`config.mk`:
```
export PLATFORM = asap7
export DESIGN_NAME = imem_loader
export DESIGN_NICKNAME = d
export VERILOG_FILES = /design/src/rtl/imem_loader_pkg.sv /design/src/rtl/imem_word_packer.sv /design/src/rtl/imem_loader.sv
export SDC_FILE = /design/constraint.sdc
export NUM_CORES = 1
export LEC_CHECK = 0
export BUFFER_PORTS_ARGS = -buffer_cell BUFx4_ASAP7_75t_R
export CAP_MARGIN = 20
export CORE_ASPECT_RATIO = 2
export CORE_MARGIN = 1
export CORE_UTILIZATION = 61
export CORNER = TC
export DETAILED_ROUTE_END_ITERATION = 16
export PLACE_DENSITY = 0.86
export SLEW_MARGIN = 20
export SYNTH_ARGS = -nofsm -noshare
export SYNTH_HDL_FRONTEND = slang
export SYNTH_SLANG_ARGS = --single-unit
```
`constraint.sdc`:
```
# times in ps, capacitances in fF
create_clock -name clk -period 590 [get_ports clk]
set_input_delay 88.5 -clock clk [delete_from_list [all_inputs] [get_ports clk]]
set_output_delay 88.5 -clock clk [all_outputs]
set_load 0.5 [all_outputs]
```
`src/rtl/imem_loader_pkg.sv`:
```
// Shared types and constants for the instruction-memory loader.
// Optional checksum support is controlled by the IMEM_LOADER_CHECKSUM_EN macro.
package imem_loader_pkg;

  localparam int WORD_BYTES     = 4;
  localparam int LEN_BYTES      = 2;
  localparam int ADDR_W_DEFAULT = 12;
  localparam int LEN_W_DEFAULT  = LEN_BYTES * 8;

  typedef enum logic [2:0] {
    IDLE   = 3'd0,
    LEN_HI = 3'd1,
    LEN_LO = 3'd2,
    DATA   = 3'd3,
    CHK    = 3'd4,
    DONE   = 3'd5,
    ERR    = 3'd6
  } state_e;

  // States in which the loader consumes stream bytes.
  function automatic logic is_rx_state(input state_e s);
    return (s == LEN_HI) || (s == LEN_LO) || (s == DATA) || (s == CHK);
  endfunction

endpackage

```
`src/rtl/imem_word_packer.sv`:
```
// Assembles big-endian stream bytes into 32-bit words.
// word_valid_o pulses for one cycle, the cycle after the last byte of a word.
module imem_word_packer
  import imem_loader_pkg::*;
(
  input  logic        clk,
  input  logic        rst,
  input  logic        clr_i,
  input  logic        byte_valid_i,
  input  logic [7:0]  byte_i,
  output logic        last_byte_o,
  output logic        word_valid_o,
  output logic [31:0] word_o
);

  localparam logic [1:0] LAST_IDX = 2'(WORD_BYTES - 1);

  logic [1:0]  cnt_q;
  logic [23:0] sr_q;
  logic        word_valid_q;
  logic [31:0] word_q;

  assign last_byte_o  = (cnt_q == LAST_IDX);
  assign word_valid_o = word_valid_q;
  assign word_o       = word_q;

  // Shift bytes in MSB first; emit the full word on the final byte.
  always_ff @(posedge clk) begin
    if (rst) begin
      cnt_q        <= 2'd0;
      sr_q         <= 24'd0;
      word_valid_q <= 1'b0;
      word_q       <= 32'd0;
    end else begin
      word_valid_q <= 1'b0;
      if (clr_i) begin
        cnt_q <= 2'd0;
        sr_q  <= 24'd0;
      end else if (byte_valid_i) begin
        if (cnt_q == LAST_IDX) begin
          word_q       <= {sr_q, byte_i};
          word_valid_q <= 1'b1;
          cnt_q        <= 2'd0;
          sr_q         <= 24'd0;
        end else begin
          sr_q  <= {sr_q[15:0], byte_i};
          cnt_q <= cnt_q + 2'd1;
        end
      end
    end
  end

endmodule

```
`src/rtl/imem_loader.sv`:
```
// Instruction-memory loader: parses a length-prefixed byte frame and writes
// words into the instruction memory while holding the CPU in reset.
// Define IMEM_LOADER_CHECKSUM_EN to require a trailing XOR checksum byte.
module imem_loader
  import imem_loader_pkg::*;
#(
  parameter int ADDR_W = ADDR_W_DEFAULT,
  parameter int LEN_W  = LEN_W_DEFAULT
) (
  input  logic              clk,
  input  logic              rst,
  input  logic              start,
  input  logic [7:0]        in_data,
  input  logic              in_valid,
  output logic              in_ready,
  output logic              mem_we,
  output logic [ADDR_W-1:0] mem_addr,
  output logic [31:0]       mem_wdata,
  output logic              cpu_hold,
  output logic              busy,
  output logic              done,
  output logic              err,
  output logic [ADDR_W:0]   words_loaded
);

  localparam logic [LEN_W:0] DEPTH_L = (LEN_W + 1)'(1 << ADDR_W);

  state_e            state_q, state_d;
  logic              in_ready_q, cpu_hold_q, busy_q, done_q, err_q;
  logic [ADDR_W-1:0] mem_addr_q;
  logic [ADDR_W:0]   words_loaded_q, wl_inc_s;
  logic [LEN_W-1:0]  len_q, len_s;
  logic              take_s, start_ok_s, data_byte_s, last_byte_s;
  logic              word_take_s, len_match_s;
`ifdef IMEM_LOADER_CHECKSUM_EN
  logic [7:0]        chk_q;
`endif

  assign take_s      = in_valid && in_ready_q;
  assign start_ok_s  = start && !busy_q &&
                       ((state_q == IDLE) || (state_q == DONE) || (state_q == ERR));
  assign data_byte_s = take_s && (state_q == DATA);
  assign word_take_s = data_byte_s && last_byte_s;
  assign wl_inc_s    = words_loaded_q + {{ADDR_W{1'b0}}, 1'b1};
  assign len_match_s = (LEN_W'(wl_inc_s) == len_q);
  assign len_s       = {len_q[LEN_W-9:0], in_data};

  assign in_ready     = in_ready_q;
  assign mem_addr     = mem_addr_q;
  assign cpu_hold     = cpu_hold_q;
  assign busy         = busy_q;
  assign done         = done_q;
  assign err          = err_q;
  assign words_loaded = words_loaded_q;

  imem_word_packer u_packer (
    .clk          (clk),
    .rst          (rst),
    .clr_i        (start_ok_s),
    .byte_valid_i (data_byte_s),
    .byte_i       (in_data),
    .last_byte_o  (last_byte_s),
    .word_valid_o (mem_we),
    .word_o       (mem_wdata)
  );

  // Next-state decode for the frame parser.
  always_comb begin
    state_d = state_q;
    case (state_q)
      IDLE, DONE, ERR: begin
        if (start_ok_s) state_d = LEN_HI;
        else            state_d = state_q;
      end
      LEN_HI: begin
        if (take_s) state_d = LEN_LO;
        else        state_d = state_q;
      end
      LEN_LO: begin
        if (take_s) begin
          if (len_s == {LEN_W{1'b0}}) begin
`ifdef IMEM_LOADER_CHECKSUM_EN
            state_d = CHK;
`else
            state_d = DONE;
`endif
          end else if ({1'b0, len_s} > DEPTH_L) begin
            state_d = ERR;
          end else begin
            state_d = DATA;
          end
        end else begin
          state_d = state_q;
        end
      end
      DATA: begin
        if (word_take_s && len_match_s) begin
`ifdef IMEM_LOADER_CHECKSUM_EN
          state_d = CHK;
`else
          state_d = DONE;
`endif
        end else begin
          state_d = state_q;
        end
      end
`ifdef IMEM_LOADER_CHECKSUM_EN
      CHK: begin
        if (take_s) begin
          if (in_data == chk_q) state_d = DONE;
          else                  state_d = ERR;
        end else begin
          state_d = state_q;
        end
      end
`endif
      default: state_d = IDLE;
    endcase
  end

  // State register plus all registered status/control outputs.
  // DONE/ERR entry effects land on the first cycle spent in that state.
  always_ff @(posedge clk) begin
    if (rst) begin
      state_q        <= IDLE;
      in_ready_q     <= 1'b0;
      cpu_hold_q     <= 1'b0;
      busy_q         <= 1'b0;
      done_q         <= 1'b0;
      err_q          <= 1'b0;
      mem_addr_q     <= {ADDR_W{1'b0}};
      words_loaded_q <= {(ADDR_W + 1){1'b0}};
      len_q          <= {LEN_W{1'b0}};
`ifdef IMEM_LOADER_CHECKSUM_EN
      chk_q          <= 8'd0;
`endif
    end else begin
      state_q    <= state_d;
      in_ready_q <= is_rx_state(state_d);
      done_q     <= 1'b0;

      if (start_ok_s) begin
        err_q          <= 1'b0;
        words_loaded_q <= {(ADDR_W + 1){1'b0}};
        cpu_hold_q     <= 1'b1;
        busy_q         <= 1'b1;
        len_q          <= {LEN_W{1'b0}};
      end else if (busy_q && ((state_q == DONE) || (state_q == ERR))) begin
        busy_q     <= 1'b0;
        cpu_hold_q <= 1'b0;
        done_q     <= (state_q == DONE);
        if (state_q == ERR) err_q <= 1'b1;
      end

      if (take_s && ((state_q == LEN_HI) || (state_q == LEN_LO))) begin
        len_q <= len_s;
      end

      // The write address is the pre-increment count, so it never wraps.
      if (word_take_s) begin
        words_loaded_q <= wl_inc_s;
        mem_addr_q     <= words_loaded_q[ADDR_W-1:0];
      end

`ifdef IMEM_LOADER_CHECKSUM_EN
      if (start_ok_s) begin
        chk_q <= 8'd0;
      end else if (data_byte_s) begin
        chk_q <= chk_q ^ in_data;
      end
`endif
    end
  end

endmodule

```
---- Yosys cells after proc, flatten, opt, wreduce, memory -nomap -nowiden ----
Index checks and enable logic that the tools add are counted.
word-level totals
  flip-flop bits (word level) ............. 107
  bits of input ports ..................... 12
  output and inout bits ................... 63
  word-level logic and storage cells ...... 72
operators by class
  add/sub/neg operators ................... 2
  $lt $le $gt $ge ......................... 1
  equal/unequal tests ..................... 11
  mux-type cells .......................... 16
  bitwise logic cells ..................... 3
  reduce and logical (&&, ||, !) cells .... 27
operator list
  cell                                                              number
  two-way mux 16 bit                                                2
  two-way mux 13 bit                                                2
  two-way mux 24 bit                                                1
  two-way mux 3 bit                                                 6
  == test 13 x 16 -> 1 bit                                          1
  greater-than comparator 16 x 13 -> 1 bit (second input constant)  1
  logical NOT 16 bit                                                1
  adder 13 x 1 -> 13 bit (second input constant)                    1
  == test 3 x 2 -> 1 bit (second input constant)                    4
  one-hot mux 3 bit (4 select lines)                                1
  == test 3 bit (second input constant)                             3
  OR reduction 3 bit                                                3
  logical AND 1 bit                                                 8
  logical OR 1 bit                                                  7
  == test 3 x 1 -> 1 bit (second input constant)                    2
  nonzero test 2 bit                                                3
  logical NOT 3 bit                                                 1
  two-way mux 1 bit                                                 3
  NOT 1 bit                                                         3
  AND reduction 3 bit                                               1
  adder 2 x 1 -> 2 bit (second input constant)                      1
  == test 2 bit (second input constant)                             1
  two-way mux 2 bit                                                 1
  AND reduction 2 bit                                               1
  2 further kinds                                                   2

---- Logic depth before layout (Yosys ltp) ----
Gate-level depths: netlist (run 1).
  word-level depth ........................ 10
  mapped depth ............................ 9
  gate-level depth less buffers ........... 6

---- Hierarchy ----
Synthesis (run 1) repeated with hierarchy kept, for this count alone.
second synthesis, totals
  cell total of the unflattened synthesis .. 612
  area, all modules ....................... 78.368 um^2
by module, submodules not included
  module            instances  cells an instance  area an instance (um^2)  seq. area each (um^2)
  imem_loader       1          348                41.947                   13.997
  imem_word_packer  1          264                36.421                   17.204

---- Least setup slack after synthesis (run 1) ----
OpenSTA, ideal clock, no wires.
  path type ............................... input-to-reg
  start ................................... in in_valid
  end ..................................... reg state_q[2]
  setup time .............................. 21.5 ps
  data arrival time ....................... 323.5 ps
  data required time ...................... 568.5 ps
  slack ................................... 245.0 ps
  stages on the path ...................... 8
  buffers on the path ..................... 2
  path through ............................ INVx1 -> OR5x1 -> BUFx3 -> OR3x1 -> BUFx6f -> OR5x1 -> OR5x1 -> AOI21x1
between the ends
  longest elaborated chain between the ends .. 6
  elaborated cells on any way between the ends .. 8
  classes of those cells .................. 4 x mux; 4 x reduce/logical
RTL lines
  what                                    line                source
  start: declaration                      imem_loader.sv:14   input logic in_valid,
  logical AND 1 bit (*)                   imem_loader.sv:39   assign take_s = in_valid && in_ready_q;
  logical AND 1 bit                       imem_loader.sv:42   assign data_byte_s = take_s && (state_q == DATA);
  logical AND 1 bit                       imem_loader.sv:43   assign word_take_s = data_byte_s && last_byte_s;
  logical AND 1 bit                       imem_loader.sv:97   if (word_take_s && len_match_s) begin
  two-way mux 3 bit                       imem_loader.sv:97
  one-hot mux 3 bit (4 select lines) (*)  imem_loader.sv:70   case (state_q)
  end signal: assignment                  imem_loader.sv:138  state_q <= state_d;
  end: declaration                        imem_loader.sv:28   state_e state_q, state_d;
Every way passes the cells marked *; elsewhere a longest branch is shown, timed or not.
A chain may end at the register's enable or synchronous reset.

---- Worst setup path after layout (run 1) ----
  start ................................... reg state_q[2]
  end ..................................... reg u_packer.sr_q[16]
between the ends
  longest elaborated chain between the ends .. 5
  elaborated cells on any way between the ends .. 9
  classes of those cells .................. 3 x eq/ne; 6 x reduce/logical
RTL lines
  what                                                line                    source
  == test 3 bit or logical NOT 3 bit (tied branches)  imem_loader.sv:41       ((state_q == IDLE) || (state_q == DONE) || (state_q == ERR));
  logical OR 1 bit (2 in a row)                       imem_loader.sv:41
  logical AND 1 bit                                   imem_loader.sv:40       assign start_ok_s = start && !busy_q &&
  OR reduction 2 bit (no line)                        -
  end signal: assignment                              imem_word_packer.sv:46  sr_q <= {sr_q[15:0], byte_i};
  end: declaration                                    imem_word_packer.sv:19  logic [23:0] sr_q;
Several ways; a longest one is shown, not always the timed one.

==> results of run 1 <==
## synth_stat cells (5+ instances only)
cell | instances | area share
DFFHQNx1 | 107 | 0.40
INVx1 | 99 | 0.056
NAND2x1 | 80 | 0.090
OA211x2 | 69 | 0.10
OR3x1 | 38 | 0.043
BUFx2 | 35 | 0.033
OA21x2 | 25 | 0.033
NOR2x1 | 21 | 0.024
XNOR2x2 | 18 | 0.037
AO21x1 | 16 | 0.018
AOI21x1 | 14 | 0.021
OR4x1 | 10 | 0.013
AND2x2 | 9 | 0.010
AND3x1 | 8 | 0.0090
OR2x2 | 8 | 0.0090
OR5x1 | 8 | 0.012
BUFx3 | 7 | 0.0079
XOR2x2 | 6 | 0.012
AND4x1 | 5 | 0.0066
NOR3x1 | 5 | 0.010
## kinds of logic (layout without fill, tap and decap cells)
kind of cell	after synthesis	in the layout	share of synthesized area
simple gates	195	195	0.234
buf+inv	146	194	0.105
compound gates	139	139	0.203
flops	107	107	0.403
xor+xnor	26	26	0.0542
## per-layer routing
| metal | vias up | share of wire | wire [µm] |
|---|---|---|---|
| M7 | - | 0 | 0 |
| M6 | 0 | 0 | 0 |
| M5 | 0 | 0.036 | 54 |
| M4 | 69 | 0.060 | 89 |
| M3 | 277 | 0.59 | 879 |
| M2 | 2824 | 0.31 | 467 |
| M1 | 2115 | - | - |
## power groups by stage
stage	registers [mW]	logic, mW	clock network, mW
CTS	0.222	0.0438	0.135
finish	0.222	0.0443	0.135
detailed placement	0.231	0.0436	0
global route	0.222	0.0459	0.141
global placement	0.231	0.0431	0
floorplan	0.230	0.0372	0
## worst register-to-register path, delay by kind of cell, from the launching register on
kind	cells	stage delay, ps
and+or+nand+nor	3	249
DFF	1	97
AOI/OAI and AO/OA	1	81
buffers and inverters	1	22
## final cells by class
type                    count  area (µm²)
multi-input cells         360        38.1
fillers                   640        36.8
flip-flops and latches    107        31.2
repair buffers             78        7.96
inverters                 100        4.42
well taps                 116        3.38
clock buffers              10        1.36
clock inverters             6        1.12
## how the worst max path moves through the flow
stage | start | endpoint | slack, ps | depth (start not counted)
after floorplan | in_valid | state_q[2] | 245 | 8
after global placement | in_valid | u_packer.sr_q[18] | 134 | 6
after detailed placement | in_valid | u_packer.sr_q[18] | 130 | 6
after CTS | state_q[2] | u_packer.sr_q[18] | 140 | 5
after global routing | state_q[2] | u_packer.sr_q[16] | 119 | 5
final | state_q[2] | u_packer.sr_q[16] | 136 | 5
## state kept, by name (all words and copies together) (netlist names)
name / flops
err: 1
u_packer.word_o: 32
u_packer.cnt_q: 2
in_ready: 1
u_packer.sr_q: 24
u_packer.word_valid_o: 1
state_q: 3
words_loaded: 13
busy: 1
done: 1
mem_addr: 12
len_q: 16
==> results by group, run 1 <==
Synthesis
  – Synthesized cell area: 77.4 µm²
  – Mapped Cells: 613
  – Sequential cell area fraction in the yosys report: 0.403
  – Post-synth cell types: 35
  – Synth async-reset ratio: 0
  – Main flop type after synthesis: DFFHQNx1
  – #FFs+latches synth: 107
  – Synthesized Nets: ~630
  – Yosys warnings: 1
  – Post-Syn Area per Cell: 0.126 µm²

Final layout
  – Most common cell after layout, fill and taps aside: DFFHQNx1
  – Non-Filler Cell Area, Final: around 88 µm²
  – Ratio of cells with drive above 1 in the final layout: 0.359
  – Area Overhead vs Synth: 13.1%
  – Final core utilization: 0.704
  – Antenna diodes: 0
  – Non-Filler Instances: slightly below 800
  – Nets: 668
  – Highest-count cells in the layout ignoring fill and taps: 107 x DFFHQNx1, 99 x INVx1, 83 x BUFx4

Die
  – Width of the die: 9.97 µm
  – Initial cell density of the core: 0.623
  – Core area: 124 µm²
  – Die area: 179 µm²
  – Rows: 58
  – Die H: 17.9 µm
  – IO Count: 75

Route
  – Wirelength, routed: 1490 µm
  – Remaining DRCs: 0
  – First-iteration detailed-routing DRC count: slightly below 200
  – Vias per inst: 6.80
  – Pre-antenna DRT Iters: 4
  – Wirelength per Cell: 1.92 µm
  – Total number of vias: 5285
  – Final ANT Viol Nets: 0

Place
  – Port Buffer Count: between 70 and 80
  – Cell Area, Placed: 85.0 µm²
  – Place WS: 130 ps
  – Post-DP HPWL: approximately 1100 µm
  – # placed instances: 761
  – Final Wtd Congestion: 0.526

Critical path
  – Delay of the slowest cell on the worst path: 114 ps
  – R2r startpoint: state_q[2]
  – Crit path arrival time: 518 ps
  – R2R depth: 5
  – Worst path cell trace: INVx4 -> OR5x1 -> NOR3x2 -> NOR3x1 -> OA211x2
  – Crit-path max FO: 34
  – Crit end category: flip-flop
  – Worst setup SP type: flip-flop
  – Critical path required time: 654 ps
  – R2R Setup Slk: about 140 ps
  – Largest delay share family, worst path: simple AND/OR/NAND/NOR gates
  – Worst path bufs/invs: 1
  – Crit Reg-Reg Endpoint: u_packer.sr_q[16]
  – CP Class: flip-flop to flip-flop
  – Worst path slowest cell: NOR3x1

STA
  – Setup TNS Final: 0 ps
  – Final Hold Viols: 0
  – Worst clock skew: just over 6 ps
  – Worst slew pin tran: 170 ps
  – Fmax: 2200 MHz
  – RSZ-0062 raised after global routing: no
  – Tcrit/Tclk final: 0.769
  – Slew headroom: 0.468
  – Worst hold margin: 52.9 ps
  – Fin crit period: 454 ps
  – Setup-failing EPs final: 0
  – PnR worst setup slack: 136 ps
  – Fin. max-slew vios: 0

Clock network
  – CTS Buf Count: 9
  – Clock buffer depth: 2
  – Clock Tree Root: BUFx4
  – Worst-Skew Late Latency: 70 ps
  – Clock transition at path regs: 34 ps
  – H-tree Lvls: 3
  – CTS tree: built
  – Hold-fix buffer count after cts: 0
  – Clock sink total: 107
  – Post-CTS Setup Inserts: 0
  – Cts repair resizes: 0

Power
  – Flop pwr share: 0.553
  – Leak: 92.4 nW
  – Sw frac: 0.276
  – Tot Pwr: between 0.4 and 0.5 mW
  – Net Sw Power: roughly 0.11 mW
  – Pwr Density: 4580 nW/µm²
  – Max VDD drop: 0.00165 V
  – Internal power: around 0.29 mW
  – Clock share of power: 0.337
  – Gate power share: 0.110

Global routing
  – Largest net degree at the start of global routing: 51
  – M3 Use GR: 0.247
  – Total track usage: 0.102
  – M2 Track Usage GR: 0.191
  – Total gr overflow: 0
  – Vias in the first global route: roughly 5000
  – M4 usage: 0.0169
  – Layer with the highest usage: M3
  – Global-route wire length before repair: 2390 µm

Hold path
  – WHS Endpoint: len_q[5]
  – Critical hold path startpoint: in_data[5]
  – Min-Delay Path Class: primary input to flip-flop
  – Hold path depth: 3

Status
  – Run status: finished, final reports clean

Run
  – Max Cap Violations: 0
Note: power is estimated with default switching activity, not from simulation.
==> inputs of run 2 (changes only) <==
CORE_UTILIZATION = 59   (was 61)
PLACE_DENSITY = 0.83   (was 0.86)
clock period = 445 ps   (was 590 ps; I/O delays follow)
==> results by group, run 2 (synthesized netlist as in run 1, its figures left out) <==
Global routing
  – Total track usage: 0.104 (+0.00177)
  – Total gr overflow: 0 (unchanged)
  – Largest net degree at the start of global routing: 55 (+7.8%)
  – Global-route wire length before repair: 2430 µm (+1.8%)
  – Vias in the first global route: 5223 (+3.5%)

Power
  – Net Sw Power: 0.140 mW (+26%)
  – Clock share of power: 0.336 (about the same)
  – Leak: 93.2 nW (+0.90%)
  – Pwr Density: 6060 nW/µm² (+32%)
  – Internal power: 0.394 mW (+36%)
  – Gate power share: 0.112 (+0.002)
  – Sw frac: 0.261 (-0.0150)
  – Flop pwr share: 0.551 (-0.002)
  – Max VDD drop: 0.00231 V (+40%)

Place
  – Final Wtd Congestion: 0.546 (+3.8%)
  – # placed instances: 769 (+1.1%)
  – Port Buffer Count: 74 (unchanged)
  – Post-DP HPWL: 1150 µm (+1.6%)
  – Place WS: 71.2 ps (-58.9 ps)

Run
  – Max Cap Violations: 0 (unchanged)

STA
  – Fin. max-slew vios: 0 (unchanged)
  – Tcrit/Tclk final: 0.861 (+0.0916)
  – RSZ-0062 raised after global routing: no
  – Fin crit period: 383 ps (-70.8 ps)
  – Final Hold Viols: 0 (unchanged)
  – Slew headroom: 0.496 (+0.0272)
  – Fmax: 2610 MHz (+18%)
  – Worst clock skew: 5.11 ps (-1.06 ps)
  – Worst slew pin tran: 161 ps (-8.69 ps)
  – PnR worst setup slack: 61.8 ps (-74.2 ps)
  – Setup TNS Final: 0 ps (unchanged)
  – Setup-failing EPs final: 0 (unchanged)

Route
  – Pre-antenna DRT Iters: 4 (unchanged)
  – Final ANT Viol Nets: 0 (unchanged)
  – WL M2: 460 µm (-1.5%)
  – M3 routed WL: 901 µm (+2.5%)
  – Vias per inst: 6.90 (+1.5%)
  – Remaining DRCs: 0 (unchanged)
  – M4 WL post-DR: 104 µm (+17%)
  – First-iteration detailed-routing DRC count: 180 (-7.7%)
  – Wirelength per Cell: 1.95 µm (+1.8%)
  – Wirelength, routed: 1530 µm (+2.8%)
  – Total number of vias: 5419 (+2.5%)

Final layout
  – Nets: 674 (+0.90%)
  – Non-Filler Instances: 785 (+1.0%)
  – Final core utilization: 0.687 (-0.0168)
  – Antenna diodes: 0 (unchanged)
  – Ratio of cells with drive above 1 in the final layout: 0.364 (+0.00577)
  – Max reg flops: 32 (unchanged)
  – Highest-count cells in the layout ignoring fill and taps: 107 x DFFHQNx1, 99 x INVx1, 83 x BUFx4
  – Most common cell after layout, fill and taps aside: DFFHQNx1
  – Area Overhead vs Synth: 13.8%

Critical path
  – Critical path required time: 497 ps (-157 ps)
  – Worst setup SP type: flip-flop
  – R2R depth: 6 (+1)
  – Crit-path max FO: 14 (-59%)
  – Crit end category: flip-flop
  – Worst path cell trace: OR4x1 -> OR4x2 -> OR2x2 -> XNOR2x1 -> OR5x1 -> AOI21x1
  – Delay of the slowest cell on the worst path: 87 ps (-27 ps)
  – Crit path arrival time: 435 ps (-83 ps)
  – Worst path slowest cell: OR4x1
  – CP Class: flip-flop to flip-flop

Clock network
  – H-tree Lvls: 3 (unchanged)
  – CTS Buf Count: 9 (unchanged)
  – Clock Tree Root: BUFx4
  – Clock sink total: 107 (unchanged)
  – Cts repair resizes: 0 (unchanged)
  – Clock buffer depth: 2 (unchanged)
  – Post-CTS Setup Inserts: 0 (unchanged)
  – Clock transition at path regs: 32 ps (-2 ps)
  – CTS tree: built
  – Hold-fix buffer count after cts: 0 (unchanged)
  – Worst-Skew Late Latency: 68 ps (-2 ps)

Die
  – Die H: 18.2 µm (+1.5%)
  – IO Count: 75 (unchanged)
  – Initial cell density of the core: 0.604 (-0.0188)
  – Core area: 128 µm² (+3.1%)
  – Die area: 184 µm² (+2.9%)
  – Width of the die: 10.1 µm (+1.3%)
  – Rows: 59 (+1.7%)

Status
  – Run status: finished, final reports clean

Hold path
  – Hold path depth: 3 (unchanged)
  – Min-Delay Path Class: primary input to flip-flop
==> run 2: final timing paths <==
check / startpoint / endpoint / slack [ps]
max: words_loaded[2] / state_q[2] / 62
max reg2reg: words_loaded[2] / state_q[2] / 62
min reg2reg: len_q[1] / len_q[9] / 72
min: in_data[4] / len_q[4] / 34
==> run 2: power by group through the flow <==
stage | Clock, mW | Sequential, mW | Combinational, mW
floorplan | 0 | 0.306 | 0.0493
detailed placement | 0 | 0.307 | 0.0596
global placement | 0 | 0.307 | 0.0588
finish | 0.180 | 0.295 | 0.0601
CTS | 0.180 | 0.294 | 0.0598
global route | 0.188 | 0.295 | 0.0623
==> run 2: per-layer routing <==
metal  vias to the layer above  track usage  share of wire
M1                        2127            -              -
M5                           0       0.0362          0.042
M3                         294        0.251           0.59
M4                          73       0.0194          0.068
M2                        2925        0.190           0.30
M6                           0            0              0
M7                           -            0              0
==> run 2: final cells by class <==
type,count,area [µm²]
timing repair buffer,84,8.43
fill,689,40.1
clock inverter,4,0.846
multi-input combinational,360,38.1
inverter,100,4.42
sequential,107,31.2
tap,118,3.44
clock buffer,12,1.68
==> run 2: through the flow <==
step / hold WS (ps) / instance area, µm² / total power, mW
2_1_floorplan: 71.8 / 77.4 / 0.355
3_3_place_gp: 73.6 / 85.6 / 0.366
3_5_place_dp: 75.0 / 85.6 / 0.367
4_1_cts: 32.4 / 88.1 / 0.535
5_1_grt: 31.8 / 88.1 / 0.545
6_report: 34.3 / 88.1 / 0.534
==> run 2: worst max-delay path: cells and delay by family, from the launching register on <==
family	cells	cell delay, ps
and+or+nand+nor	4	246
xor gates and xnor gates	1	24
AOI/OAI and AO/OA	1	14
DFF	1	81
==> inputs of run 3 (changes only) <==
CELL_PAD_IN_SITES_DETAIL_PLACEMENT = 0   (was not set)
CELL_PAD_IN_SITES_GLOBAL_PLACEMENT = 1   (was not set)
CORE_UTILIZATION = 45   (was 59)
PLACE_DENSITY = 0.81   (was 0.83)
==> results by group, run 3 (synthesized netlist as in run 1, its figures left out) <==
Hold path
  – Critical hold path startpoint: in_data[5]
  – WHS Endpoint: len_q[5]
  – Min-Delay Path Class: primary input to flip-flop
  – Hold path depth: 3 (unchanged)

Global routing
  – Largest net degree at the start of global routing: 51 (-7.3%)
  – M2 Track Usage GR: 0.148 (-0.0415)
  – Vias in the first global route: 5203 (-0.38%)
  – M4 usage: 0.0173 (-0.00205)
  – M3 Use GR: 0.206 (-0.0449)
  – Layer with the highest usage: M3
  – Global-route wire length before repair: 2530 µm (+4.1%)
  – Total gr overflow: 0 (unchanged)
  – Total track usage: 0.0862 (-0.0177)

Critical path
  – Worst setup SP type: flip-flop
  – R2R Setup Slk: 61 ps (about the same)
  – Worst path slowest cell: OR4x1
  – Crit path arrival time: 437 ps (+2 ps)
  – R2R depth: 6 (unchanged)
  – Delay of the slowest cell on the worst path: 88 ps (about the same)
  – R2r startpoint: words_loaded[1]
  – Worst path bufs/invs: 0 (unchanged)
  – CP Class: flip-flop to flip-flop
  – Crit end category: flip-flop
  – Worst path cell trace: OR4x1 -> OR4x2 -> OR2x2 -> XNOR2x1 -> OR5x1 -> AOI21x1
  – Critical path required time: 499 ps (+2 ps)
  – Crit-path max FO: 14 (unchanged)
  – Largest delay share family, worst path: simple AND/OR/NAND/NOR gates
  – Crit Reg-Reg Endpoint: state_q[2]

STA
  – Setup TNS Final: 0 ps (unchanged)
  – Fin. max-slew vios: 0 (unchanged)
  – Setup-failing EPs final: 0 (unchanged)
  – Worst clock skew: 5.70 ps (+0.583 ps)
  – Fin crit period: 384 ps (+0.588 ps)
  – Tcrit/Tclk final: 0.862 (+0.00132)
  – PnR worst setup slack: 61.2 ps (-0.588 ps)
  – Fmax: 2610 MHz (-0.15%)
  – RSZ-0062 raised after global routing: no
  – Slew headroom: 0.501 (+0.00529)
  – Worst slew pin tran: 160 ps (-1.69 ps)
  – Final Hold Viols: 0 (unchanged)

Final layout
  – Final core utilization: 0.522 (-0.165)
  – Fill count: 924 (+34%)
  – Antenna diodes: 0 (unchanged)
  – Highest-count cells in the layout ignoring fill and taps: 107 x DFFHQNx1, 99 x INVx1, 83 x BUFx4
  – Nets: 674 (unchanged)
  – Max reg flops: 32 (unchanged)
  – Multi-input gate area: 38.1 µm² (unchanged)
  – Register area: 31.2 µm² (unchanged)
  – Most common cell after layout, fill and taps aside: DFFHQNx1
  – Area Overhead vs Synth: 14.4%
  – Ratio of cells with drive above 1 in the final layout: 0.364 (unchanged)

Clock network
  – CTS Buf Count: 9 (unchanged)
  – Clock Tree Root: BUFx4
  – Clock transition at path regs: 34 ps (+2 ps)
  – Clock buffer depth: 2 (unchanged)
  – CTS tree: built
  – Clock sink total: 107 (unchanged)
  – Cts repair resizes: 0 (unchanged)
  – Worst-Skew Late Latency: 69 ps (+2 ps)
  – Post-CTS Setup Inserts: 0 (unchanged)
  – Hold-fix buffer count after cts: 0 (unchanged)
  – H-tree Lvls: 3 (unchanged)

Power
  – Clock share of power: 0.307 (-0.029)
  – Gate power share: 0.118 (+0.006)
  – Net Sw Power: 0.146 mW (+4.4%)
  – Max VDD drop: 0.00186 V (-19%)
  – Sw frac: 0.285 (+0.0233)
  – Pwr Density: 5780 nW/µm² (-4.7%)
  – Internal power: 0.366 mW (-7.2%)
  – Flop pwr share: 0.575 (+0.024)
  – Leak: 93.0 nW (-0.23%)

Route
  – Vias per inst: 6.64 (-3.8%)
  – Final ANT Viol Nets: 0 (unchanged)
  – First-iteration detailed-routing DRC count: 99 (-45%)
  – Total number of vias: 5331 (-1.6%)
  – M3 routed WL: 932 µm (+3.4%)
  – Remaining DRCs: 0 (unchanged)
  – Wirelength per Cell: 2.00 µm (+2.7%)
  – WL M2: 514 µm (+12%)
  – Wirelength, routed: 1610 µm (+5.0%)
  – Pre-antenna DRT Iters: 3 (-1)
  – M4 WL post-DR: 73 µm (-30%)

Die
  – IO Count: 75 (unchanged)
  – Rows: 68 (+15%)
  – Die area: 232 µm² (+26%)
  – Die H: 20.5 µm (+13%)
  – Core area: 170 µm² (+32%)
  – Initial cell density of the core: 0.457 (-0.147)
  – Width of the die: 11.3 µm (+12%)

Place
  – Port Buffer Count: 74 (unchanged)
  – Place WS: 68.4 ps (-2.80 ps)
  – Final Wtd Congestion: 0.560 (+2.5%)
  – Post-DP HPWL: 1230 µm (+6.3%)

Status
  – Run status: finished, final reports clean

Run
  – Max Cap Violations: 0 (unchanged)
run 3: area by class of cell:
class / count / area share
clock buffers: 10 / 0.0117
clock inverters: 6 / 0.0148
inverters: 100 / 0.0499
multi-input cells: 360 / 0.430
flip-flops and latches: 107 / 0.352
well taps: 136 / 0.0448
repair buffers: 84 / 0.0965
run 3: layer usage:
metal  vias to the layer above  share of wire
M5                           0          0.055
M2                        2892           0.32
M6                           0              0
M1                        2128              -
M3                         224           0.58
M4                          87          0.045
M7                           -              0
run 3: worst min-delay path, stage by stage:
cell     delay (ps)
BUFx4            24
NAND2x1          14
AOI21x1          10
run 3: how the worst max path moves through the flow:
stage,start,to,slack (ps),cells past startpoint
floorplan,state_q[2],state_q[2],115,9
global placement,words_loaded[2],state_q[2],76,6
detailed placement,words_loaded[2],state_q[2],68,6
CTS,words_loaded[1],state_q[2],63,6
global route,words_loaded[1],state_q[2],51,6
finish,words_loaded[1],state_q[2],61,6
run 3: power groups by stage:
stage          Combinational [mW]  Sequential (mW)  Clock, mW
4_1_cts                    0.0604            0.294      0.159
5_1_grt                    0.0628            0.295      0.166
6_report                   0.0603            0.294      0.157
3_3_place_gp               0.0596            0.307          0
3_5_place_dp               0.0601            0.307          0
2_1_floorplan              0.0493            0.306          0
run 3: through the flow:
step / total power [mW] / cells / cell area, µm² / hold slack (ps)
after detailed placement: 0.367 / 787 / 86.2 / 75.2
after global placement: 0.367 / 787 / 86.2 / 73.5
after floorplan: 0.355 / 613 / 77.4 / 71.8
final: 0.512 / 803 / 88.6 / 28.7
after global routing: 0.523 / 803 / 88.6 / 25.1
after CTS: 0.514 / 803 / 88.6 / 26.2
